Note: the PDK is modified. The flow below ran on ASAP7 with modified .lib files, in which the cells' delays, pin capacitances and power were randomly rescaled. The results are therefore not those of the original ASAP7. The other PDK files (.lef, .gds, wire RC) are unchanged.

===== src/rtl/accum_pkg.sv =====
// Shared accumulator types and defaults: result/carry pair, default sizes, carry saturation.
package accum_pkg;

    localparam int ACC_WIDTH      = 32;
    localparam int ACC_FIFO_DEPTH = 4;

    localparam logic [7:0] CARRY_CNT_MAX = 8'hFF;

    typedef struct packed {
        logic [ACC_WIDTH-1:0] result;
        logic                 co;
    } acc_pair_t;

    function automatic logic [7:0] sat_inc8(input logic [7:0] v);
        return (v == CARRY_CNT_MAX) ? v : v + 8'd1;
    endfunction

endpackage


===== src/rtl/accum_result_fifo.sv =====
// Result/carry FIFO between accumulator and consumer, with a saturating carry statistic.
// Latency: one cycle push-to-head when empty, no fall-through; head is registered.
// Backpressure: in_ready drops at full from registered count only; out_ready never reaches in_ready.
module accum_result_fifo
    import accum_pkg::*;
#(
    parameter int WIDTH = ACC_WIDTH,
    parameter int DEPTH = ACC_FIFO_DEPTH
) (
    input  logic                     clk,
    input  logic                     rst,
    input  logic                     clr,
    input  logic                     in_valid,
    output logic                     in_ready,
    input  logic [WIDTH-1:0]         in_result,
    input  logic                     in_co,
    output logic                     out_valid,
    input  logic                     out_ready,
    output logic [WIDTH-1:0]         out_result,
    output logic                     out_co,
    output logic [$clog2(DEPTH):0]   count,
    output logic [7:0]               carry_cnt
);

    localparam int PW = $clog2(DEPTH);
    localparam int CW = PW + 1;

    typedef struct packed {
        logic [WIDTH-1:0] result;
        logic             co;
    } pair_t;

    pair_t          mem [DEPTH];
    pair_t          head;
    pair_t          wdat;
    logic [PW-1:0]  wr_ptr;
    logic [PW-1:0]  rd_ptr;
    logic           push;
    logic           pop;

    always_comb begin
        in_ready  = (count != CW'(DEPTH));
        out_valid = (count != '0);
        push      = in_valid && in_ready;
        pop       = out_valid && out_ready;
        wdat      = '{result: in_result, co: in_co};
    end

    // head mirrors mem[rd_ptr] so the outputs come straight from a flop that resets to 0
    always_ff @(posedge clk or posedge rst) begin
        if (rst) begin
            wr_ptr    <= '0;
            rd_ptr    <= '0;
            count     <= '0;
            carry_cnt <= '0;
            head      <= '0;
        end else if (clr) begin
            wr_ptr    <= '0;
            rd_ptr    <= '0;
            count     <= '0;
            carry_cnt <= '0;
            head      <= '0;
        end else begin
            if (push) begin
                mem[wr_ptr] <= wdat;
                wr_ptr      <= wr_ptr + 1'b1;
                if (in_co) begin
                    carry_cnt <= sat_inc8(carry_cnt);
                end
            end
            if (pop) begin
                rd_ptr <= rd_ptr + 1'b1;
            end
            if (push && !pop) begin
                count <= count + 1'b1;
            end else if (pop && !push) begin
                count <= count - 1'b1;
            end
            // the incoming word becomes head when it lands in an empty (or emptying) FIFO
            if (push && ((count == '0) || (pop && count == CW'(1)))) begin
                head <= wdat;
            end else if (pop && count > CW'(1)) begin
                head <= mem[rd_ptr + 1'b1];
            end
        end
    end

    assign out_result = head.result;
    assign out_co     = head.co;

endmodule


===== config.mk =====
export PLATFORM = asap7
export DESIGN_NAME = accum_result_fifo
export DESIGN_NICKNAME = d
export VERILOG_FILES = /design/src/rtl/accum_pkg.sv /design/src/rtl/accum_result_fifo.sv
export SDC_FILE = /design/constraint.sdc
export NUM_CORES = 1
export LEC_CHECK = 0
export ABC_AREA = 1
export BUFFER_PORTS_ARGS = -buffer_cell BUFx2_ASAP7_75t_R
export CAP_MARGIN = 20
export CORE_AREA = 2 2 14.8 24.4
export CORNER = TC
export CTS_BUF_LIST = BUFx8_ASAP7_75t_R
export CTS_CLUSTER_SIZE = 20
export DETAILED_ROUTE_END_ITERATION = 6
export DIE_AREA = 0 0 16.8 26.4
export PLACE_DENSITY_LB_ADDON = 0.05
export SLEW_MARGIN = 20
export SYNTH_ARGS = -nofsm -noshare
export SYNTH_HDL_FRONTEND = slang
export SYNTH_SLANG_ARGS = --single-unit
export TC_NLDM_LIB_FILES = /design/modified/asap7sc7p5t_AO_RVT_TT_nldm_211120.lib /design/modified/asap7sc7p5t_INVBUF_RVT_TT_nldm_220122.lib /design/modified/asap7sc7p5t_OA_RVT_TT_nldm_211120.lib /design/modified/asap7sc7p5t_SIMPLE_RVT_TT_nldm_211120.lib /design/modified/asap7sc7p5t_SEQ_RVT_TT_nldm_220123.lib

===== constraint.sdc =====
# times in ps, capacitances in fF
create_clock -name clk -period 280 [get_ports clk]
set_input_delay 14 -clock clk [delete_from_list [all_inputs] [get_ports clk]]
set_output_delay 14 -clock clk [all_outputs]
set_load 0.5 [all_outputs]

===== asap7_excerpts/config.mk =====
# From asap7/config.mk (excerpt)
# The design's config.mk overrides what is set with ?=.
export DONT_USE_CELLS          = *x1p*_ASAP7* *xp*_ASAP7*
export DONT_USE_CELLS          += SDF* ICG*
export IO_PLACER_H             ?= M4
export IO_PLACER_V             ?= M5
export MIN_ROUTING_LAYER       ?= M2
export MIN_CLK_ROUTING_LAYER   ?= M4
export MAX_ROUTING_LAYER       ?= M7

===== asap7_excerpts/tech.lef =====
# From asap7/lef/asap7_tech_1x_201209.lef (excerpt)
LAYER M1
  TYPE ROUTING ;
  DIRECTION VERTICAL ;
  PITCH 0.036 ;
  WIDTH 0.018 ;
END M1
LAYER M2
  TYPE ROUTING ;
  DIRECTION HORIZONTAL ;
  WIDTH 0.018 ;
  PITCH 0.045 0.036 ;
END M2
LAYER M3
  TYPE ROUTING ;
  DIRECTION VERTICAL ;
  PITCH 0.036 ;
  WIDTH 0.018 ;
END M3
LAYER M4
  TYPE ROUTING ;
  DIRECTION HORIZONTAL ;
  PITCH 0.048 ;
  WIDTH 0.024 ;
END M4
LAYER M5
  TYPE ROUTING ;
  DIRECTION VERTICAL ;
  PITCH 0.048 ;
  WIDTH 0.024 ;
END M5
LAYER M6
  TYPE ROUTING ;
  DIRECTION HORIZONTAL ;
  PITCH 0.064 ;
  WIDTH 0.032 ;
END M6
LAYER M7
  TYPE ROUTING ;
  DIRECTION VERTICAL ;
  PITCH 0.064 ;
  WIDTH 0.032 ;
  TYPE ROUTING ;
  DIRECTION VERTICAL ;
END M7
# From asap7/lef/asap7sc7p5t_28_R_1x_220121a.lef (excerpt)
SITE asap7sc7p5t
  CLASS CORE ;
  SIZE 0.054 BY 0.270 ;
END asap7sc7p5t

===== asap7_excerpts/setRC.tcl =====
# From asap7/setRC.tcl (excerpt)
# Resistance in kohm and capacitance in fF, per um of wire. Final timing uses extracted values instead.
set_layer_rc -layer M2 -resistance 4.62311E-02 -capacitance 1.84542E-01
set_layer_rc -layer M3 -resistance 3.63251E-02 -capacitance 1.53955E-01
set_layer_rc -layer M4 -resistance 2.03083E-02 -capacitance 1.89434E-01
set_layer_rc -layer M5 -resistance 1.93005E-02 -capacitance 1.71593E-01
set_layer_rc -layer M6 -resistance 1.18619E-02 -capacitance 1.76146E-01
set_layer_rc -layer M7 -resistance 1.25311E-02 -capacitance 1.47030E-01
set_wire_rc -signal -resistance 3.23151E-02 -capacitance 1.73323E-01
set_wire_rc -clock -resistance 5.13971E-02 -capacitance 1.44549E-01

===== asap7_excerpts/modified/cells.lib =====
/* modified .lib (not the original values) */
/* An excerpt, not the whole library; the values are the modified ones that the flow read. It holds,
   for a selection of cell families, the type with the most total area after synthesis of the first
   run. Some cells of the worst setup path after layout of the first run are included. Some of that
   path's arcs have their delay table, with only the index points near the path's slews and loads.
   Where several tables fit an arc's edges, the slowest sets its delay; tables that set no delay on
   this path are left out. The other tables are samples, cut to their first index points. Units and
   nominal conditions, the same in each file, are given once. Everything else is left out. */
/* /design/modified/asap7sc7p5t_AO_RVT_TT_nldm_211120.lib (modified) */
library (asap7sc7p5t_AO_RVT_TT_nldm_211120) {
  delay_model : table_lookup;
  capacitive_load_unit (1,ff);
  leakage_power_unit : "1pW";
  time_unit : "1ps";
  voltage_unit : "1V";
  nom_voltage : 0.7;
  lu_table_template (delay_template_7x7_x1) {
    variable_1 : input_net_transition;
    variable_2 : total_output_net_capacitance;
  }
  cell (AO21x1_ASAP7_75t_R) {
    area : 0.08748;
    leakage_power () {
      value : 109.2;
    }
    pin (Y) {
      direction : output;
      function : "(A1 * A2) + (B)";
      timing () {
        related_pin : "A1";
        timing_sense : positive_unate;
        timing_type : combinational;
        cell_rise (delay_template_7x7_x1) {
          index_1 ("5, 10");
          index_2 ("0.72, 1.44");
          values ( \
            "17.6699, 21.1381", \
            "18.844, 22.3105" \
          );
        }
      }
    }
    pin (A1) {
      direction : input;
      capacitance : 0.628308;
    }
    pin (A2) {
      direction : input;
      capacitance : 0.644123;
    }
    pin (B) {
      direction : input;
      capacitance : 0.644933;
    }
  }
}
/* /design/modified/asap7sc7p5t_INVBUF_RVT_TT_nldm_220122.lib (modified) */
library (asap7sc7p5t_INVBUF_RVT_TT_nldm_211120) {
  lu_table_template (delay_template_7x7_x1) {
    variable_1 : input_net_transition;
    variable_2 : total_output_net_capacitance;
  }
  cell (BUFx2_ASAP7_75t_R) {
    area : 0.0729;
    leakage_power () {
      value : 121.419;
    }
    pin (Y) {
      direction : output;
      function : "A";
    }
    pin (A) {
      direction : input;
      capacitance : 0.475508;
    }
  }
  cell (BUFx3_ASAP7_75t_R) {
    area : 0.08748;
    pin (Y) {
      direction : output;
      function : "A";
      timing () {
        related_pin : "A";
        timing_sense : positive_unate;
        timing_type : combinational;
        cell_rise (delay_template_7x7_x1) {
          index_1 ("5, 10, 20");
          index_2 ("11.52, 23.04, 46.08");
          values ( \
            "25.961, 39.335, 65.8873", \
            "27.4977, 40.8622, 67.4313", \
            "30.2422, 43.6116, 70.1835" \
          );
        }
      }
    }
    pin (A) {
      direction : input;
      capacitance : 0.560335;
    }
  }
  cell (INVx1_ASAP7_75t_R) {
    area : 0.04374;
    leakage_power () {
      value : 63.9485;
    }
    pin (Y) {
      direction : output;
      function : "!A";
    }
    pin (A) {
      direction : input;
      capacitance : 0.756312;
    }
  }
  cell (INVx2_ASAP7_75t_R) {
    area : 0.05832;
    pin (Y) {
      direction : output;
      function : "!A";
      timing () {
        related_pin : "A";
        timing_sense : negative_unate;
        timing_type : combinational;
        cell_rise (delay_template_7x7_x1) {
          index_1 ("40, 80");
          index_2 ("1.44, 2.88");
          values ( \
            "13.9768, 18.8785", \
            "18.8234, 25.608" \
          );
        }
      }
    }
    pin (A) {
      direction : input;
      capacitance : 1.45523;
    }
  }
}
/* /design/modified/asap7sc7p5t_OA_RVT_TT_nldm_211120.lib (modified) */
library (asap7sc7p5t_OA_RVT_TT_nldm_211120) {
  lu_table_template (delay_template_7x7_x1) {
    variable_1 : input_net_transition;
    variable_2 : total_output_net_capacitance;
  }
  power_lut_template (power_template_7x7_x1) {
    variable_1 : input_transition_time;
    variable_2 : total_output_net_capacitance;
  }
  cell (OAI21x1_ASAP7_75t_R) {
    area : 0.11664;
    leakage_power () {
      value : 105.064;
    }
    pin (Y) {
      direction : output;
      function : "(!A1 * !A2) + (!B)";
      timing () {
        related_pin : "B";
        timing_sense : negative_unate;
        timing_type : combinational;
        when : "(!A1 * A2)";
        cell_rise (delay_template_7x7_x1) {
          index_1 ("10, 20");
          index_2 ("0.72, 1.44");
          values ( \
            "6.3101, 7.65706", \
            "8.35013, 10.1895" \
          );
        }
      }
      internal_power () {
        related_pin : "B";
        when : "(!A1 * A2)";
        rise_power (power_template_7x7_x1) {
          index_1 ("5, 10");
          index_2 ("0.72, 1.44");
          values ( \
            "0.391018, 0.395218", \
            "0.379629, 0.387235" \
          );
        }
      }
    }
    pin (A1) {
      direction : input;
      capacitance : 1.17914;
    }
    pin (A2) {
      direction : input;
      capacitance : 1.00965;
    }
    pin (B) {
      direction : input;
      capacitance : 1.32573;
    }
  }
}
/* /design/modified/asap7sc7p5t_SIMPLE_RVT_TT_nldm_211120.lib (modified) */
library (asap7sc7p5t_SIMPLE_RVT_TT_nldm_211120) {
  lu_table_template (delay_template_7x7_x1) {
    variable_1 : input_net_transition;
    variable_2 : total_output_net_capacitance;
  }
  power_lut_template (power_template_7x7_x1) {
    variable_1 : input_transition_time;
    variable_2 : total_output_net_capacitance;
  }
  cell (AND4x1_ASAP7_75t_R) {
    area : 0.10206;
    leakage_power () {
      value : 78.3086;
    }
    pin (Y) {
      direction : output;
      function : "(A * B * C * D)";
      timing () {
        related_pin : "A";
        timing_sense : positive_unate;
        timing_type : combinational;
        cell_rise (delay_template_7x7_x1) {
          index_1 ("5, 10, 20");
          index_2 ("0.72, 1.44");
          values ( \
            "18.2272, 21.0821", \
            "19.0084, 21.8878", \
            "20.817, 23.6689" \
          );
        }
      }
    }
    pin (A) {
      direction : input;
      capacitance : 0.487588;
    }
    pin (B) {
      direction : input;
      capacitance : 0.453067;
    }
    pin (C) {
      direction : input;
      capacitance : 0.450429;
    }
    pin (D) {
      direction : input;
      capacitance : 0.465579;
    }
  }
  cell (NAND2x1_ASAP7_75t_R) {
    area : 0.08748;
    leakage_power () {
      value : 98.5343;
    }
    pin (Y) {
      direction : output;
      function : "(!A) + (!B)";
      internal_power () {
        related_pin : "B";
        rise_power (power_template_7x7_x1) {
          index_1 ("5, 10");
          index_2 ("0.72, 1.44, 2.88");
          values ( \
            "0.232674, 0.24193, 0.249426", \
            "0.22352, 0.230772, 0.23916" \
          );
        }
      }
    }
    pin (A) {
      direction : input;
      capacitance : 1.24763;
    }
    pin (B) {
      direction : input;
      capacitance : 1.24782;
    }
  }
  cell (NAND2x2_ASAP7_75t_R) {
    area : 0.1458;
    pin (Y) {
      direction : output;
      function : "(!A) + (!B)";
      timing () {
        related_pin : "A";
        timing_sense : negative_unate;
        timing_type : combinational;
        cell_fall (delay_template_7x7_x1) {
          index_1 ("40, 80");
          index_2 ("5.76, 11.52, 23.04");
          values ( \
            "13.3079, 18.9833, 29.3197", \
            "16.7758, 23.5995, 35.1332" \
          );
        }
      }
    }
    pin (A) {
      direction : input;
      capacitance : 2.42178;
    }
    pin (B) {
      direction : input;
      capacitance : 2.5698;
    }
  }
  cell (NOR2x1_ASAP7_75t_R) {
    area : 0.08748;
    leakage_power () {
      value : 65.6502;
    }
    pin (Y) {
      direction : output;
      function : "(!A * !B)";
      timing () {
        related_pin : "A";
        timing_sense : negative_unate;
        timing_type : combinational;
        cell_rise (delay_template_7x7_x1) {
          index_1 ("5, 10");
          index_2 ("0.72, 1.44, 2.88");
          values ( \
            "10.0658, 13.1087, 19.1032", \
            "11.6966, 14.7635, 20.7891" \
          );
        }
      }
    }
    pin (A) {
      direction : input;
      capacitance : 0.931265;
    }
    pin (B) {
      direction : input;
      capacitance : 0.945977;
    }
  }
  cell (OR2x2_ASAP7_75t_R) {
    area : 0.08748;
    pin (Y) {
      direction : output;
      function : "(A) + (B)";
      timing () {
        related_pin : "A";
        timing_sense : positive_unate;
        timing_type : combinational;
        cell_fall (delay_template_7x7_x1) {
          index_1 ("40, 80, 160");
          index_2 ("1.44, 2.88");
          values ( \
            "22.9802, 25.4674", \
            "27.8839, 30.5181", \
            "34.5949, 37.4286" \
          );
        }
      }
    }
    pin (A) {
      direction : input;
      capacitance : 0.481381;
    }
    pin (B) {
      direction : input;
      capacitance : 0.494726;
    }
  }
  cell (OR3x1_ASAP7_75t_R) {
    area : 0.08748;
    leakage_power () {
      value : 68.1627;
    }
    pin (Y) {
      direction : output;
      function : "(A) + (B) + (C)";
    }
    pin (A) {
      direction : input;
      capacitance : 0.561934;
    }
    pin (B) {
      direction : input;
      capacitance : 0.525409;
    }
    pin (C) {
      direction : input;
      capacitance : 0.525681;
    }
  }
  cell (TIEHIx1_ASAP7_75t_R) {
    area : 0.04374;
    leakage_power () {
      value : 0.561173;
    }
    pin (H) {
      direction : output;
      function : "1";
    }
  }
  cell (XOR2x2_ASAP7_75t_R) {
    area : 0.16038;
    leakage_power () {
      value : 189.043;
    }
    pin (Y) {
      direction : output;
      function : "(A * !B) + (!A * B)";
      timing () {
        related_pin : "A";
        timing_sense : positive_unate;
        timing_type : combinational;
        when : "!B";
        cell_rise (delay_template_7x7_x1) {
          index_1 ("5, 10");
          index_2 ("1.44, 2.88, 5.76");
          values ( \
            "13.4384, 15.7175, 19.6235", \
            "14.1422, 16.4197, 20.3257" \
          );
        }
      }
    }
    pin (A) {
      direction : input;
      capacitance : 0.828753;
    }
    pin (B) {
      direction : input;
      capacitance : 0.874828;
    }
  }
}
/* /design/modified/asap7sc7p5t_SEQ_RVT_TT_nldm_220123.lib (modified) */
library (asap7sc7p5t_SEQ_RVT_TT_nldm_220123) {
  lu_table_template (delay_template_7x7) {
    variable_1 : input_net_transition;
    variable_2 : total_output_net_capacitance;
  }
  power_lut_template (passive_power_template_7x1) {
    variable_1 : input_transition_time;
  }
  cell (DFFASRHQNx1_ASAP7_75t_R) {
    area : 0.37908;
    pin (QN) {
      direction : output;
      function : "IQN";
      timing () {
        related_pin : "CLK";
        timing_sense : non_unate;
        timing_type : rising_edge;
        cell_fall (delay_template_7x7) {
          index_1 ("5, 10, 20");
          index_2 ("5.76, 11.52");
          values ( \
            "70.1614, 88.9662", \
            "71.6658, 90.4748", \
            "74.5918, 93.4023" \
          );
        }
      }
    }
    pin (CLK) {
      direction : input;
      capacitance : 0.555479;
    }
    pin (D) {
      direction : input;
      capacitance : 0.674015;
    }
    pin (RESETN) {
      direction : input;
      capacitance : 0.887748;
    }
    pin (SETN) {
      direction : input;
      capacitance : 1.29534;
    }
    ff (IQN,IQNN) {
      clear : "!SETN";
      clocked_on : "CLK";
      next_state : "!D";
      preset : "!RESETN";
    }
  }
  cell (DFFHQNx1_ASAP7_75t_R) {
    area : 0.2916;
    leakage_power () {
      value : 199.871;
    }
    pin (QN) {
      direction : output;
      function : "IQN";
    }
    pin (CLK) {
      direction : input;
      capacitance : 0.569683;
      internal_power () {
        when : "(!D * !QN)";
        fall_power (passive_power_template_7x1) {
          index_1 ("5, 10, 20");
          values ( \
            "0.786157, 0.781455, 0.773373" \
          );
        }
      }
    }
    pin (D) {
      direction : input;
      capacitance : 0.670586;
    }
    ff (IQN,IQNN) {
      clocked_on : "CLK";
      next_state : "!D";
    }
  }
}

(results with the modified .lib)
Yosys cells after proc, flatten, opt, wreduce, memory -nomap -nowiden
Memory sizes are Yosys's and may differ from the RTL's.
Index checks and enable logic that the tools add are counted.
Widths: inputs -> output; s select.
Word-level totals
  register bits after elaboration: 48
  RAM bits: 132
  bits of input ports: 38
  logic and storage cells: 54
  memories: 1
Memory list
  mem: words 4, width 33, read ports 1, clocked after Yosys merged registers in 0, wr ports 1, line accum_result_fifo.sv:33  | pair_t mem [DEPTH];
Operators by class
  add/subtract/negate cells: 5
  $lt $le $gt $ge: 1
  eq/ne operators: 4
  multiplexer cells: 17
  reductions and logical operators: 20
Operator list (number)
  $mux 33: 3
  $mux 8: 4
  $mux 3: 3
  $reduce_bool 3->1: 3
  $add 8x1->8 const B: 1
  $eq 8x8->1 const B: 1
  $logic_and 1x1->1: 8
  $mux 2: 4
  $reduce_bool 2->1: 3
  $add 2x1->2 const B: 2
  $add 3x1->3 const B: 1
  $eq 3x1->1 const B: 1
  $gt 3x1->1 const B: 1
  $logic_not 1->1: 3
  $logic_not 3->1: 1
  $mux 1: 3
  $ne 3x3->1 const B: 1
  $reduce_and 3->1: 1
  $sub 3x1->3 const B: 1
  $ne 2x2->1 const B: 1
  $logic_or 1x1->1: 1

Longest topological paths before layout
Gate-level depths: netlist of the first run.
  depth after elaboration: 7
  mapped depth: 9
  mapped depth without buffers: 8

Least setup slack after synthesis of the first run
No wires, ideal clock.
  kind: in2reg
  start: input port rst
  end: memory mem[3][10] (netlist bit)
  library setup time: 4.3 ps
  arrival: 283.1 ps
  required time: 275.7 ps
  path slack: -7.3 ps
  cell stages on the path: 5
  buffers on the path: 1
  cell sequence: INVx1 > AND3x1 > BUFx2 > AO21x1 > NAND2x1
On the way
  cells in the longest elaborated chain, start to end: 3
RTL lines
  start: declaration: line accum_result_fifo.sv:11  | input logic rst,
  $logic_not 1->1 (no source line)
  $logic_and 1x1->1 (not written as such): line accum_result_fifo.sv:65  | mem[wr_ptr] <= wdat;
  $mux 1 (not written as such): line accum_result_fifo.sv:65
  end: declaration: line accum_result_fifo.sv:33
Every way passes these cells.

Final worst setup path of the first run
  start: register count[0]
  end: register head (netlist bit out_result[18])
On the way
  cells in the longest elaborated chain, start to end: 7
RTL lines
  start: declaration: line accum_result_fifo.sv:21  | output logic [$clog2(DEPTH):0] count,
  start signal: assignment: line accum_result_fifo.sv:75  | count <= count + 1'b1;
  start signal: assignment: line accum_result_fifo.sv:77  | count <= count - 1'b1;
  $reduce_bool 3->1: line accum_result_fifo.sv:43  | out_valid = (count != '0);
  $logic_and 1x1->1: line accum_result_fifo.sv:45  | pop = out_valid && out_ready;
  $logic_and 1x1->1: line accum_result_fifo.sv:80  | if (push && ((count == '0) || (pop && count == CW'(1)))) begin
  $logic_or 1x1->1: line accum_result_fifo.sv:80
  $logic_and 1x1->1: line accum_result_fifo.sv:80
  $mux 33: line accum_result_fifo.sv:80
  $mux 33: line accum_result_fifo.sv:57  | end else if (clr) begin
  end signal: assignment: line accum_result_fifo.sv:81  | head <= wdat;
  end signal: assignment: line accum_result_fifo.sv:83  | head <= mem[rd_ptr + 1'b1];
  end: declaration: line accum_result_fifo.sv:34  | pair_t head;
Parallel ways exist; a longest one is shown, timed or not.
A chain may end at the register's enable or synchronous reset.

Use of the excerpt's cells after synthesis of the first run
Instances and area
  DFFHQNx1: number 132, area 38.491 um2
  NAND2x1: number 233, area 20.383 um2
  OAI21x1: number 167, area 19.479 um2
  DFFASRHQNx1: number 48, area 18.196 um2
  OR3x1: number 202, area 17.671 um2
  INVx1: number 184, area 8.048 um2
  BUFx2: number 67, area 4.884 um2
  AND4x1: number 34, area 3.470 um2
  NOR2x1: number 38, area 3.324 um2
  AO21x1: number 34, area 2.974 um2
  XOR2x2: number 8, area 1.283 um2
  BUFx3: number 5, area 0.437 um2
  NAND2x2: number 2, area 0.292 um2
  INVx2: number 2, area 0.117 um2
  OR2x2: number 1, area 0.087 um2
  TIEHIx1: number 1, area 0.044 um2
  types not in the excerpt (11): number 133, area 16.854 um2
  all cells: number 1291, area 156.035 um2

Cell delays on the worst setup path of the routed design of the first run
Loads are pin plus wire capacitance. Wire resistance can move a delay away from a plain table lookup.
Start of the path
  kind: reg2reg
  launch clock arrival: 57.1 ps
Arc by arc
  DFFASRHQNx1: arc CLK to QN, edges rise to fall, input wire delay 0.0 ps, input transition 18.5 ps, fanout 5, load capacitance 6.82 fF, cell delay 77.4 ps
  OR2x2: arc A to Y, edges fall to fall, input wire delay 0.3 ps, input transition 56.8 ps, fanout 1, load capacitance 1.27 fF, cell delay 24.7 ps
  NAND2x1: arc A to Y, edges fall to rise, input wire delay 0.1 ps, input transition 8.3 ps, fanout 10, load capacitance 10.33 fF, cell delay 29.6 ps
  NAND2x2: arc A to Y, edges rise to fall, input wire delay 1.8 ps, input transition 64.3 ps, fanout 11, load capacitance 18.28 fF, cell delay 27.2 ps
  INVx2: arc A to Y, edges fall to rise, input wire delay 1.2 ps, input transition 43.9 ps, fanout 2, load capacitance 1.71 fF, cell delay 15.4 ps
  BUFx3: arc A to Y, edges rise to rise, input wire delay 0.0 ps, input transition 17.4 ps, fanout 13, load capacitance 20.12 fF, cell delay 33.9 ps
  NAND2x1: arc B to Y, edges rise to fall, input wire delay 11.2 ps, input transition 69.1 ps, fanout 1, load capacitance 1.44 fF, cell delay 12.4 ps
  OAI21x1: arc B to Y, edges fall to rise, input wire delay 0.1 ps, input transition 15.3 ps, fanout 1, load capacitance 0.72 fF, cell delay 7.4 ps
End of the path
  arrival: 299.9 ps
  required time: 319.2 ps
  path slack: 19.3 ps

(results with the modified .lib)
==> results of run 1 <==
-- final cells by class --
cell class / instances / area [µm²] / area share [%]
repair buffers: 170 / 14.52 / 8.449
tie cells: 48 / 2.100 / 1.221
clock buffers: 17 / 2.974 / 1.730
multi-input cells: 821 / 81.68 / 47.52
inverters: 186 / 8.209 / 4.776
clock inverters: 15 / 0.9331 / 0.5429
well taps: 164 / 4.782 / 2.782
flip-flops and latches: 180 / 56.69 / 32.98
-- flip-flops by register name (all words and copies together) (netlist names) --
name        count
rd_ptr          2
wr_ptr          2
count           3
out_co          1
mem           132
out_result     32
carry_cnt       8
-- where the power goes --
part	switching (W)	internal, W
Sequential	0.000165	0.00173
Clock	0.000312	0.000299
Combinational	0.00115	0.000967
-- per-stage QoR --
stage | std cells | instance area, µm²
2_1_floorplan | 1338 | 158.1
3_3_place_gp | 1536 | 165.6
3_5_place_dp | 1536 | 165.6
4_1_cts | 1601 | 171.9
5_1_grt | 1601 | 171.9
6_report | 1601 | 171.9
-- path summary, 6_finish.rpt --
path | from | end | slack (ps) | cells past startpoint
worst max-delay path | count[0] | out_result[18] | 19 | 7
worst min-delay path | clr | count[2] | 3 | 5
worst max register to register | count[0] | out_result[18] | 19 | 7
worst min register to register | mem[1][9] | mem[1][9] | 51 | 3
max in group asynchronous | rst | out_result[24] | 225 | 3
min in group asynchronous | rst | rd_ptr[0] | 8 | 3
-- layer usage --
| metal | global-route usage (%) | vias up | share of wire [%] |
|---|---|---|---|
| M6 | 0 | 0 | 0 |
| M5 | 2.073 | 0 | 2.1 |
| M1 | - | 4346 | - |
| M7 | 0 | - | 0 |
| M3 | 20.94 | 502 | 54 |
| M4 | 2.594 | 64 | 8.3 |
| M2 | 18.74 | 6097 | 35 |
-- cells by family after synthesis --
logic type	after synthesis	share of synthesized area, %
AO/OA/AOI/OAI	204	14.61
XOR/XNOR	9	0.9251
buffers and inverters	289	11.30
flip-flops	180	36.33
other	1	0.02803
AND/OR/NAND/NOR	608	36.81
-- cells in the final DEF (no fill, tap or decap), types with 8 or more instances in the layout --
cell and count:
NAND2x1_ASAP7_75t_R 233, XOR2x2_ASAP7_75t_R 8, INVx1_ASAP7_75t_R 184, AND2x2_ASAP7_75t_R 38
BUFx3_ASAP7_75t_R 31, NOR2x1_ASAP7_75t_R 38, NAND3x1_ASAP7_75t_R 49, AO21x1_ASAP7_75t_R 34
AND3x1_ASAP7_75t_R 10, BUFx6f_ASAP7_75t_R 23, TIEHIx1_ASAP7_75t_R 48, OR3x1_ASAP7_75t_R 202
OAI21x1_ASAP7_75t_R 167, DFFASRHQNx1_ASAP7_75t_R 48, BUFx2_ASAP7_75t_R 116, DFFHQNx1_ASAP7_75t_R 132
AND4x1_ASAP7_75t_R 34, BUFx8_ASAP7_75t_R 17, INVx2_ASAP7_75t_R 12
-- what timing repair did --
action                                 4_1_cts  5_1_grt
endpoints found under the hold margin      158        0
resized for setup                            0        0
setup buffers                                0        0
hold buffers                                33        0
-- worst max-delay path, delay by kind of cell, from the launching register on --
family	cells	cell delay, ps
AOI/OAI and AO/OA	1	7
buffers and inverters	2	49
DFF	1	77
and+or+nand+nor	4	94
==> summary.md, run 1 <==
| Metric | Value |
|---|---|
| M4 wirelength from detailed routing | `280 µm` |
| Startpoint type of the worst setup path | `flop` |
| DIE HEIGHT | `26.40 µm` |
| Leftover overflow at the end of global routing | `0` |
| Unrepaired setup endpoints after global routing | `no` |
| DRT M2 WL | `1184 µm` |
| Post-place setup slack | `24.98 ps` |
| Starting utilization of the core area | `55.30%` |
| Largest net degree at the start of global routing | `74` |
| Signed area change from the synthesized netlist to the final layout | `10.16%` |
| Async set-reset flop share out of synthesis | `26.67%` |
| Class of the tightest hold or removal check | `input port to flop` |
| Crit path max fanout | `13` |
| Input/output buffers | `83` |
| Final core occ | `60.92%` |
| Highest clock rate | `about 3.8 GHz` |
| Global-route wire length before repair | `5279 µm` |
| Clock edge transition at the registers on the reported setup and hold paths | `19 ps` |
| Vias/cell | `6.876` |
| Final Max Tran Viols | `0` |
| Area share of the largest cell type after synthesis | `roughly a quarter` |
| Overall die width | `16.80 µm` |
| Total wirelength of the detailed-routed design | `3365 µm` |
| Number of clock sinks seen by CTS | `180` |
| Number of primary I/O pins | `84` |
| Slew at the pin closest to its max-slew limit | `around 170 ps` |
| Clock root buffer | `BUFx8_ASAP7_75t_R` |
| Final-layout worst hold slack | `2.956 ps` |
| Design Power | `0.004624 W` |
| Detailed-router iteration count before antenna repair | `3` |
| Crit path cell chain | `OR2x2, NAND2x1, NAND2x2, INVx2, BUFx3, NAND2x1, OAI21x1` |
| Leakage | `~120 nW` |
| Share of synthesized area occupied by flip-flops and latches | `36.33%` |
| Rel. slew slack | `46.59%` |
| Req. time, crit path | `319 ps` |
| # DRC | `0` |
| Clock tree from TritonCTS | `built` |
| Kind of critical path | `flop to flop` |
| H-tree depth reported by CTS | `4` |
| Row count | `82` |
| Total Nets Final | `1462` |
| Worst path arrival time | `~300 ps` |
| Critical path endpoint category | `flop` |
| Post-detailed-route wirelength per cell | `2.102 µm` |
| Clock Skew | `5.496 ps` |
| Syn Inst Count | `about 1.3k` |
| Fraction of layout instances using a drive strength above 1 | `17.81%` |
| Number of diodes added for antenna fixing | `0` |
| Largest cells by area after synthesis | `DFFHQNx1_ASAP7_75t_R 25%, NAND2x1_ASAP7_75t_R 13%, OAI21x1_ASAP7_75t_R 12%, DFFASRHQNx1_ASAP7_75t_R 12%, OR3x1_ASAP7_75t_R 11%` |
| Cell type contributing the most total cell area after synthesis | `DFFHQNx1_ASAP7_75t_R` |
| Critical Path Most Common Cell | `NAND2x1_ASAP7_75t_R` |
| Post-detailed-placement half-perimeter wirelength | `2244 µm` |
| Max-cap violation count | `0` |
| Largest vdd supply drop | `approximately 9.1 mV` |
| Die ar. | `between 400 and 500 µm²` |
| Most used standard cells in the synthesized netlist | `233 x NAND2x1_ASAP7_75t_R, 202 x OR3x1_ASAP7_75t_R, 184 x INVx1_ASAP7_75t_R` |
| Post-synthesis instance area | `156.0 µm²` |
| Worst Slack Setup Final | `approximately 19 ps` |
| Final setup violation count | `0` |
| Core outline area | `282.2 µm²` |
| Total negative setup slack | `0 ps` |
| Syn Area/Cell | `0.1209 µm²` |
| Most frequently used flop master after synthesis | `DFFHQNx1_ASAP7_75t_R` |
| DRC violation total after the first TritonRoute iteration | `~230` |
| Number of different library cells in the post-synthesis netlist | `27` |
| Period minus WS final | `260.7 ps` |
| TritonCTS Buffers | `17` |
| Top-count cell post-synth | `NAND2x1_ASAP7_75t_R` |
| Placer's final routability congestion estimate | `0.5627` |
| Post-synthesis register bit count | `180` |
| Power density cells | `26900 nW/µm²` |
| Clk Latency, worst-skew pair | `57 ps` |
| Slowest cell on the critical path | `DFFASRHQNx1_ASAP7_75t_R` |
| Final number of hold-violating endpoints | `0` |
| Number of global-route vias before repair | `10.35k` |
| Number of vias in the routed layout | `11.01k` |
| Status | `complete, no violations` |
| Maximum clock insertion buffer count | `2` |
| Delay of the slowest cell on the worst path | `between 70 and 80 ps` |
| Synth warn | `1` |
| Final clock period utilization by the worst path | `93.10%` |
| Antenna-violating nets left | `0` |
| Number of filler cells placed in the layout | `1717` |
| Global-route total usage across every layer | `9.233%` |
| M3 wire len | `1829 µm` |
Note: power is estimated with default switching activity, not from simulation.
==> run 2: changes to the inputs <==
HOLD_SLACK_MARGIN = 6.0   (was default)
REMOVE_ABC_BUFFERS = 1   (was default)
(results with the modified .lib)
==> run 2 against run 1 <==
Net effect: sequential share of layout area about the same; flip-flop and latch count unchanged; sequential power about the same; setup slack gained 15 ps; global-route usage decreased by 0.28 points; combinational power is essentially flat; maximum frequency grew 6.1%; critical path type unchanged; largest cell class unchanged; highest routed layer unchanged.
==> summary.md, run 2 (synthesis results as in run 1) <==
| Metric | Value |
|---|---|
| Critical path endpoint category | `flop (unchanged)` |
| Number of filler cells placed in the layout | `1687 (was 1717)` |
| Design Power | `0.004604 W (was 0.004624 W)` |
| Class of the tightest hold or removal check | `input port to flop (unchanged)` |
| Antenna-violating nets left | `0 (unchanged)` |
| Final setup violation count | `0 (unchanged)` |
| Kind of critical path | `flop to flop (unchanged)` |
| Number of vias in the routed layout | `10.99k (was 11.01k)` |
| Largest vdd supply drop | `8.608 mV (was 9.067 mV)` |
| Total Nets Final | `1464 (was 1462)` |
| Period minus WS final | `245.7 ps (was 260.7 ps)` |
| Worst path arrival time | `290 ps (was 300 ps)` |
| Most flop-heavy register | `mem (unchanged)` |
| Req. time, crit path | `325 ps (was 319 ps)` |
| Leakage | `117.0 nW (was 117.9 nW)` |
| Starting utilization of the core area | `55.30% (unchanged)` |
| Final-layout worst hold slack | `7.812 ps (was 2.956 ps)` |
| Crit path cell chain | `NAND2x2, OAI21x1, OR3x1, BUFx6f, OR3x1, NAND2x1 (was OR2x2, NAND2x1, NAND2x2, INVx2, BUFx3, NAND2x1, OAI21x1)` |
| Placer's final routability congestion estimate | `0.5531 (was 0.5627)` |
| Max FFs per register | `132 (unchanged)` |
| DRT M2 WL | `1238 µm (was 1184 µm)` |
| Final clock period utilization by the worst path | `87.75% (was 93.10%)` |
| Worst Slack Setup Final | `34.30 ps (was 19.32 ps)` |
| Number of primary I/O pins | `84 (unchanged)` |
| Final number of hold-violating endpoints | `0 (unchanged)` |
| Global-route total usage across every layer | `8.953% (was 9.233%)` |
| Clock edge transition at the registers on the reported setup and hold paths | `18 ps (was 19 ps)` |
| Crit path max fanout | `57 (was 13)` |
| Largest net degree at the start of global routing | `67 (was 74)` |
| Clock root buffer | `BUFx8_ASAP7_75t_R (unchanged)` |
| Clock Skew | `4.265 ps (was 5.496 ps)` |
| DRC violation total after the first TritonRoute iteration | `176 (was 228)` |
| Core outline area | `282.2 µm² (unchanged)` |
| Row count | `82 (unchanged)` |
| Maximum clock insertion buffer count | `2 (unchanged)` |
| Leftover overflow at the end of global routing | `0 (unchanged)` |
| Unrepaired setup endpoints after global routing | `no (unchanged)` |
| Number of clock sinks seen by CTS | `180 (unchanged)` |
| Vias/cell | `6.857 (was 6.876)` |
| Number of buffers inserted to repair setup after CTS | `0 (unchanged)` |
| Rel. slew slack | `48.16% (was 46.59%)` |
| M4 wirelength from detailed routing | `260 µm (was 280 µm)` |
| TritonCTS Buffers | `17 (unchanged)` |
| Cell count after placement | `1526 (was 1536)` |
| M3 wire len | `1686 µm (was 1829 µm)` |
| Die ar. | `443.5 µm² (unchanged)` |
| Signed area change from the synthesized netlist to the final layout | `10.11% (was 10.16%)` |
| Global-route wire length before repair | `5194 µm (was 5279 µm)` |
| Most used cells in the layout excluding fill and tap cells | `233 x NAND2x1_ASAP7_75t_R, 202 x OR3x1_ASAP7_75t_R, 183 x INVx1_ASAP7_75t_R (was 233 x NAND2x1_ASAP7_75t_R, 202 x OR3x1_ASAP7_75t_R, 184 x INVx1_ASAP7_75t_R)` |
| Total wirelength of the detailed-routed design | `3245 µm (was 3365 µm)` |
| H-tree depth reported by CTS | `4 (unchanged)` |
| Total negative setup slack | `0 ps (unchanged)` |
| Post-place setup slack | `44.89 ps (was 24.98 ps)` |
| Post-detailed-route wirelength per cell | `2.024 µm (was 2.102 µm)` |
| Buf+Inv Stages, Crit Path | `1 (was 2)` |
| Clock tree from TritonCTS | `built (unchanged)` |
| # DRC | `0 (unchanged)` |
| Family of cells with the greatest summed delay on the critical path | `simple AND/OR/NAND/NOR gates (unchanged)` |
| Max-cap violation count | `0 (unchanged)` |
| Detailed-router iteration count before antenna repair | `4 (was 3)` |
| Clk Latency, worst-skew pair | `57 ps (about the same)` |
| Post-detailed-placement half-perimeter wirelength | `2012 µm (was 2244 µm)` |
| Highest clock rate | `4.070 GHz (was 3.836 GHz)` |
| DIE HEIGHT | `26.40 µm (unchanged)` |
| Delay of the slowest cell on the worst path | `77 ps (about the same)` |
| Status | `complete, no violations (unchanged)` |
| Fraction of layout instances using a drive strength above 1 | `18.00% (was 17.81%)` |
| Number of global-route vias before repair | `10.31k (was 10.35k)` |
| Slowest cell on the critical path | `DFFASRHQNx1_ASAP7_75t_R (unchanged)` |
| Leading cell type in the layout, fill and taps excluded | `NAND2x1_ASAP7_75t_R (unchanged)` |
| Number of diodes added for antenna fixing | `0 (unchanged)` |
| Power density cells | `26800 nW/µm² (was 26900 nW/µm²)` |
| Post-layout instance count excluding filler cells | `1603 (was 1601)` |
| Final Max Tran Viols | `0 (unchanged)` |
| Input/output buffers | `83 (unchanged)` |
| Startpoint type of the worst setup path | `flop (unchanged)` |
| Slew at the pin closest to its max-slew limit | `165.9 ps (was 170.9 ps)` |
| Critical Path Most Common Cell | `OR3x1_ASAP7_75t_R (was NAND2x1_ASAP7_75t_R)` |
| Overall die width | `16.80 µm (unchanged)` |
run 2: changes by cell type in the layout (fill, tap and decap cells not counted), sizes merged:
cell,delta
BUF,+2
run 2: layout make-up:
type / instances / area [µm²] / area share [%]
Clock buffer: 17 / 2.974 / 1.731
Multi-Input combinational cell: 821 / 81.68 / 47.54
Tap cell: 164 / 4.782 / 2.783
Tie cell: 48 / 2.100 / 1.222
Inverter: 186 / 8.209 / 4.778
Timing Repair Buffer: 172 / 14.46 / 8.418
Clock inverter: 15 / 0.9185 / 0.5346
Sequential cell: 180 / 56.69 / 32.99
run 2: power by group:
part,internal [W],switching (W)
logic,0.000966,0.00114
clock network,0.000298,0.000308
registers,0.00173,0.000163
run 2: tightest hold or removal path: cells and delay by family:
kind          cells  cell delay, ps
simple gates      2              19
buf+inv           3              43
run 2: path summary, 6_finish.rpt:
| kind | startpoint | endpoint | slack (ps) | cells past startpoint |
|---|---|---|---|---|
| setup / recovery | count[0] | mem[1][25] | 34 | 6 |
| hold / removal | in_result[6] | mem[1][7] | 8 | 5 |
| max in group asynchronous | rst | out_result[16] | 229 | 3 |
| setup reg to reg | count[0] | mem[1][25] | 34 | 6 |
| min in group asynchronous | rst | count[2] | 13 | 3 |
| hold reg to reg | mem[1][3] | mem[1][3] | 51 | 3 |
run 2: layer usage:
layer / vias up / global-route usage, % / share of wire (%)
M1: 4350 / - / -
M3: 476 / 19.14 / 52
M4: 51 / 2.365 / 8.0
M6: 0 / 0 / 0
M2: 6114 / 19.83 / 38
M5: 0 / 1.886 / 1.8
M7: - / 0 / 0
run 2: through the flow:
stage                     utilization, %  area (µm²)
final                              60.89       171.8
after global routing               60.89       171.8
after CTS                          60.89       171.8
after detailed placement           58.35       164.6
after global placement             58.35       164.6
after floorplan                        -       148.6
run 2: what timing repair did:
item                      4_1_cts  5_1_grt
hold endpoints to repair      170        0
gates resized for setup         0        0
hold buffers                   45        0
==> run 3: changes to the inputs <==
BUFFER_PORTS_ARGS = -buffer_cell BUFx4_ASAP7_75t_R   (was -buffer_cell BUFx2_ASAP7_75t_R)
CORE_AREA = 2 2 14.3 23.7   (was 2 2 14.8 24.4)
DIE_AREA = 0 0 16.3 25.7   (was 0 0 16.8 26.4)
clock period = 250 ps   (was 280 ps; I/O delays follow)
(results with the modified .lib)
==> run 3 against run 2 <==
Net effect: first-iteration DRC count fell by 19%; critical path depth rose by 1; worst hold slack improved by 2.9 ps; combinational power rose by 17%; via count rose by 0.76%; die area fell by 5.5%; final cell count barely moved; register-to-register slack got worse by 11 ps; clock power rose by 12%; maximum frequency rose by 8.3%; clock skew rose by 1.4 ps; largest power group unchanged; highest routed layer unchanged.
==> summary.md, run 3 (synthesis results as in run 1) <==
| Metric | Value |
|---|---|
| Hold Path Sink | `mem[2][27] (was mem[1][7])` |
| Signed area change from the synthesized netlist to the final layout | `12.01% (was 10.11%)` |
| Number of gates given a new drive strength after cts | `0 (unchanged)` |
| Leakage | `123.0 nW (was 117.0 nW)` |
| Hold wc startpoint | `in_result[26] (was in_result[6])` |
| Most flop-heavy register | `mem (unchanged)` |
| Unrepaired setup endpoints after global routing | `no (unchanged)` |
| Startpoint type of the worst setup path | `flop (unchanged)` |
| Family of cells with the greatest summed delay on the critical path | `simple AND/OR/NAND/NOR gates (unchanged)` |
| Largest net degree at the start of global routing | `74 (was 67)` |
| Design Power | `0.005249 W (was 0.004604 W)` |
| Slew at the pin closest to its max-slew limit | `162.4 ps (was 165.9 ps)` |
| Power density cells | `30030 nW/µm² (was 26800 nW/µm²)` |
| Slowest cell on the critical path | `DFFASRHQNx1_ASAP7_75t_R (unchanged)` |
| Final setup violation count | `0 (unchanged)` |
| Kind of critical path | `flop to flop (unchanged)` |
| Status | `complete, no violations (unchanged)` |
| Number of cell instances on the worst register-to-register path | `7 (was 6)` |
| Vias/cell | `6.913 (was 6.857)` |
| Row count | `79 (was 82)` |
| Maximum clock insertion buffer count | `2 (unchanged)` |
| Core outline area | `260.3 µm² (was 282.2 µm²)` |
| Highest clock rate | `4.407 GHz (was 4.070 GHz)` |
| # DRC | `0 (unchanged)` |
| Clk Latency, worst-skew pair | `57 ps (about the same)` |
| H-tree depth reported by CTS | `4 (unchanged)` |
| Number of global-route vias before repair | `10.34k (was 10.31k)` |
| Number of buffers inserted to repair setup after CTS | `0 (unchanged)` |
| Number of diodes added for antenna fixing | `0 (unchanged)` |
| Number of vias in the routed layout | `11.07k (was 10.99k)` |
| Most congested layer reported by global routing | `M3 (was M2)` |
| Total wirelength of the detailed-routed design | `3220 µm (was 3245 µm)` |
| Input/output buffers | `83 (unchanged)` |
| Final core occ | `67.14% (was 60.89%)` |
| Rel. slew slack | `49.25% (was 48.16%)` |
| Number of clock sinks seen by CTS | `180 (unchanged)` |
| Detailed-router iteration count before antenna repair | `4 (unchanged)` |
| Final clock period utilization by the worst path | `90.77% (was 87.75%)` |
| Endpoint of the worst-slack reg-to-reg timing path | `mem[2][31] (was mem[1][25])` |
| Total Nets Final | `1469 (was 1464)` |
| Global-route total usage across every layer | `9.466% (was 8.953%)` |
| Req. time, crit path | `294 ps (was 325 ps)` |
| Final number of hold-violating endpoints | `0 (unchanged)` |
| Final-layout worst hold slack | `10.69 ps (was 7.812 ps)` |
| Clock root buffer | `BUFx8_ASAP7_75t_R (unchanged)` |
| Placer's final routability congestion estimate | `0.5739 (was 0.5531)` |
| Antenna-violating nets left | `0 (unchanged)` |
| Fraction of layout instances using a drive strength above 1 | `18.35% (was 18.00%)` |
| Class of the tightest hold or removal check | `input port to flop (unchanged)` |
| DIE HEIGHT | `25.70 µm (was 26.40 µm)` |
| Leftover overflow at the end of global routing | `0 (unchanged)` |
| Crit path cell chain | `NAND2x2, OAI21x1, OR3x1, BUFx6f, BUFx6f, OR3x1, NAND2x1 (was NAND2x2, OAI21x1, OR3x1, BUFx6f, OR3x1, NAND2x1)` |
| Period minus WS final | `226.9 ps (was 245.7 ps)` |
| R2r setup slk | `23 ps (was 34 ps)` |
| Final Max Tran Viols | `0 (unchanged)` |
| Buf+Inv Stages, Crit Path | `2 (was 1)` |
| Global-route wire length before repair | `5188 µm (was 5194 µm)` |
| Quantity of hold-fixing buffers added after cts | `38 (was 45)` |
| TritonCTS Buffers | `17 (unchanged)` |
| Leading cell type in the layout, fill and taps excluded | `NAND2x1_ASAP7_75t_R (unchanged)` |
| M4 Resource Use GR | `2.098% (was 2.365%)` |
| Post-detailed-placement half-perimeter wirelength | `2101 µm (was 2012 µm)` |
| Die ar. | `418.9 µm² (was 443.5 µm²)` |
| DRC violation total after the first TritonRoute iteration | `143 (was 176)` |
| Overall die width | `16.30 µm (was 16.80 µm)` |
| Delay of the slowest cell on the worst path | `67 ps (was 77 ps)` |
| Starting utilization of the core area | `59.94% (was 55.30%)` |
| Worst path arrival time | `271 ps (was 290 ps)` |
| Clock edge transition at the registers on the reported setup and hold paths | `19 ps (was 18 ps)` |
| Number of primary I/O pins | `84 (unchanged)` |
| CP startpoint | `count[0] (unchanged)` |
| Post-detailed-route wirelength per cell | `2.010 µm (was 2.024 µm)` |
| Clock tree from TritonCTS | `built (unchanged)` |
| Critical register-to-register path startpoint | `count[0] (unchanged)` |
| Critical path endpoint category | `flop (unchanged)` |
| Max-cap violation count | `0 (unchanged)` |
| Max FFs per register | `132 (unchanged)` |
| Crit path max fanout | `24 (was 57)` |
| Clock Skew | `5.699 ps (was 4.265 ps)` |
| Worst Hold Path Cells | `5 (unchanged)` |
| GR M2 Demand/Resource | `20.47% (was 19.83%)` |
| Largest vdd supply drop | `9.327 mV (was 8.608 mV)` |
| M3 Usage GRT | `20.93% (was 19.14%)` |
| Most used cells in the layout excluding fill and tap cells | `233 x NAND2x1_ASAP7_75t_R, 202 x OR3x1_ASAP7_75t_R, 182 x INVx1_ASAP7_75t_R (was 233 x NAND2x1_ASAP7_75t_R, 202 x OR3x1_ASAP7_75t_R, 183 x INVx1_ASAP7_75t_R)` |
## run 3: cell count changes in the layout (fill, tap and decap cells not counted), sizes merged
cell / delta
BUF: +5
## run 3: area by class of cell
| type | count | area, µm² |
|---|---|---|
| Tie cell | 48 | 2.100 |
| Sequential cell | 180 | 56.69 |
| Tap cell | 158 | 4.607 |
| Clock inverter | 15 | 0.9331 |
| Timing Repair Buffer | 177 | 17.58 |
| Fill cell | 1477 | 85.54 |
| Inverter | 186 | 8.209 |
| Multi-Input combinational cell | 821 | 81.68 |
| Clock buffer | 17 | 2.974 |
## run 3: worst max path at each step
stage / cells past startpoint / slack (ps) / end
after floorplan: 4 / -472 / mem[0][0]
after global placement: 6 / 30 / mem[2][25]
after detailed placement: 7 / 25 / out_result[22]
after CTS: 4 / 25 / in_ready
after global routing: 6 / 17 / carry_cnt[3]
final: 7 / 23 / mem[2][31]
## run 3: metal layers
metal	share of wire [%]	up-vias	routed length, µm
M1	-	4360	-
M2	36	6085	1145
M3	54	583	1741
M4	8.6	46	276
M5	1.8	0	57
M6	0	0	0
M7	0	-	0
## run 3: worst register-to-register path, stage by stage (launching register included)
cell and delay, ps:
DFFASRHQNx1_ASAP7_75t_R 67, NAND2x2_ASAP7_75t_R 16, OAI21x1_ASAP7_75t_R 12, OR3x1_ASAP7_75t_R 28, BUFx6f_ASAP7_75t_R 24, BUFx6f_ASAP7_75t_R 28, OR3x1_ASAP7_75t_R 34, NAND2x1_ASAP7_75t_R 7
## run 3: metrics by stage
step | instances | setup WS (ps) | setup TNS (ps) | instance area, µm²
after floorplan | 1235 | -471.5 | -74856 | 148.6
after global placement | 1531 | 30.42 | 0 | 168.0
after detailed placement | 1531 | 25.06 | 0 | 168.0
after CTS | 1601 | 24.93 | 0 | 174.7
after global routing | 1602 | 16.67 | 0 | 174.8
final | 1602 | 23.08 | 0 | 174.8
## run 3: report_power, final
group / internal [W] / switching [W]
clock: 0.000333 / 0.000346
sequential: 0.00194 / 0.000184
combinational: 0.00117 / 0.00128
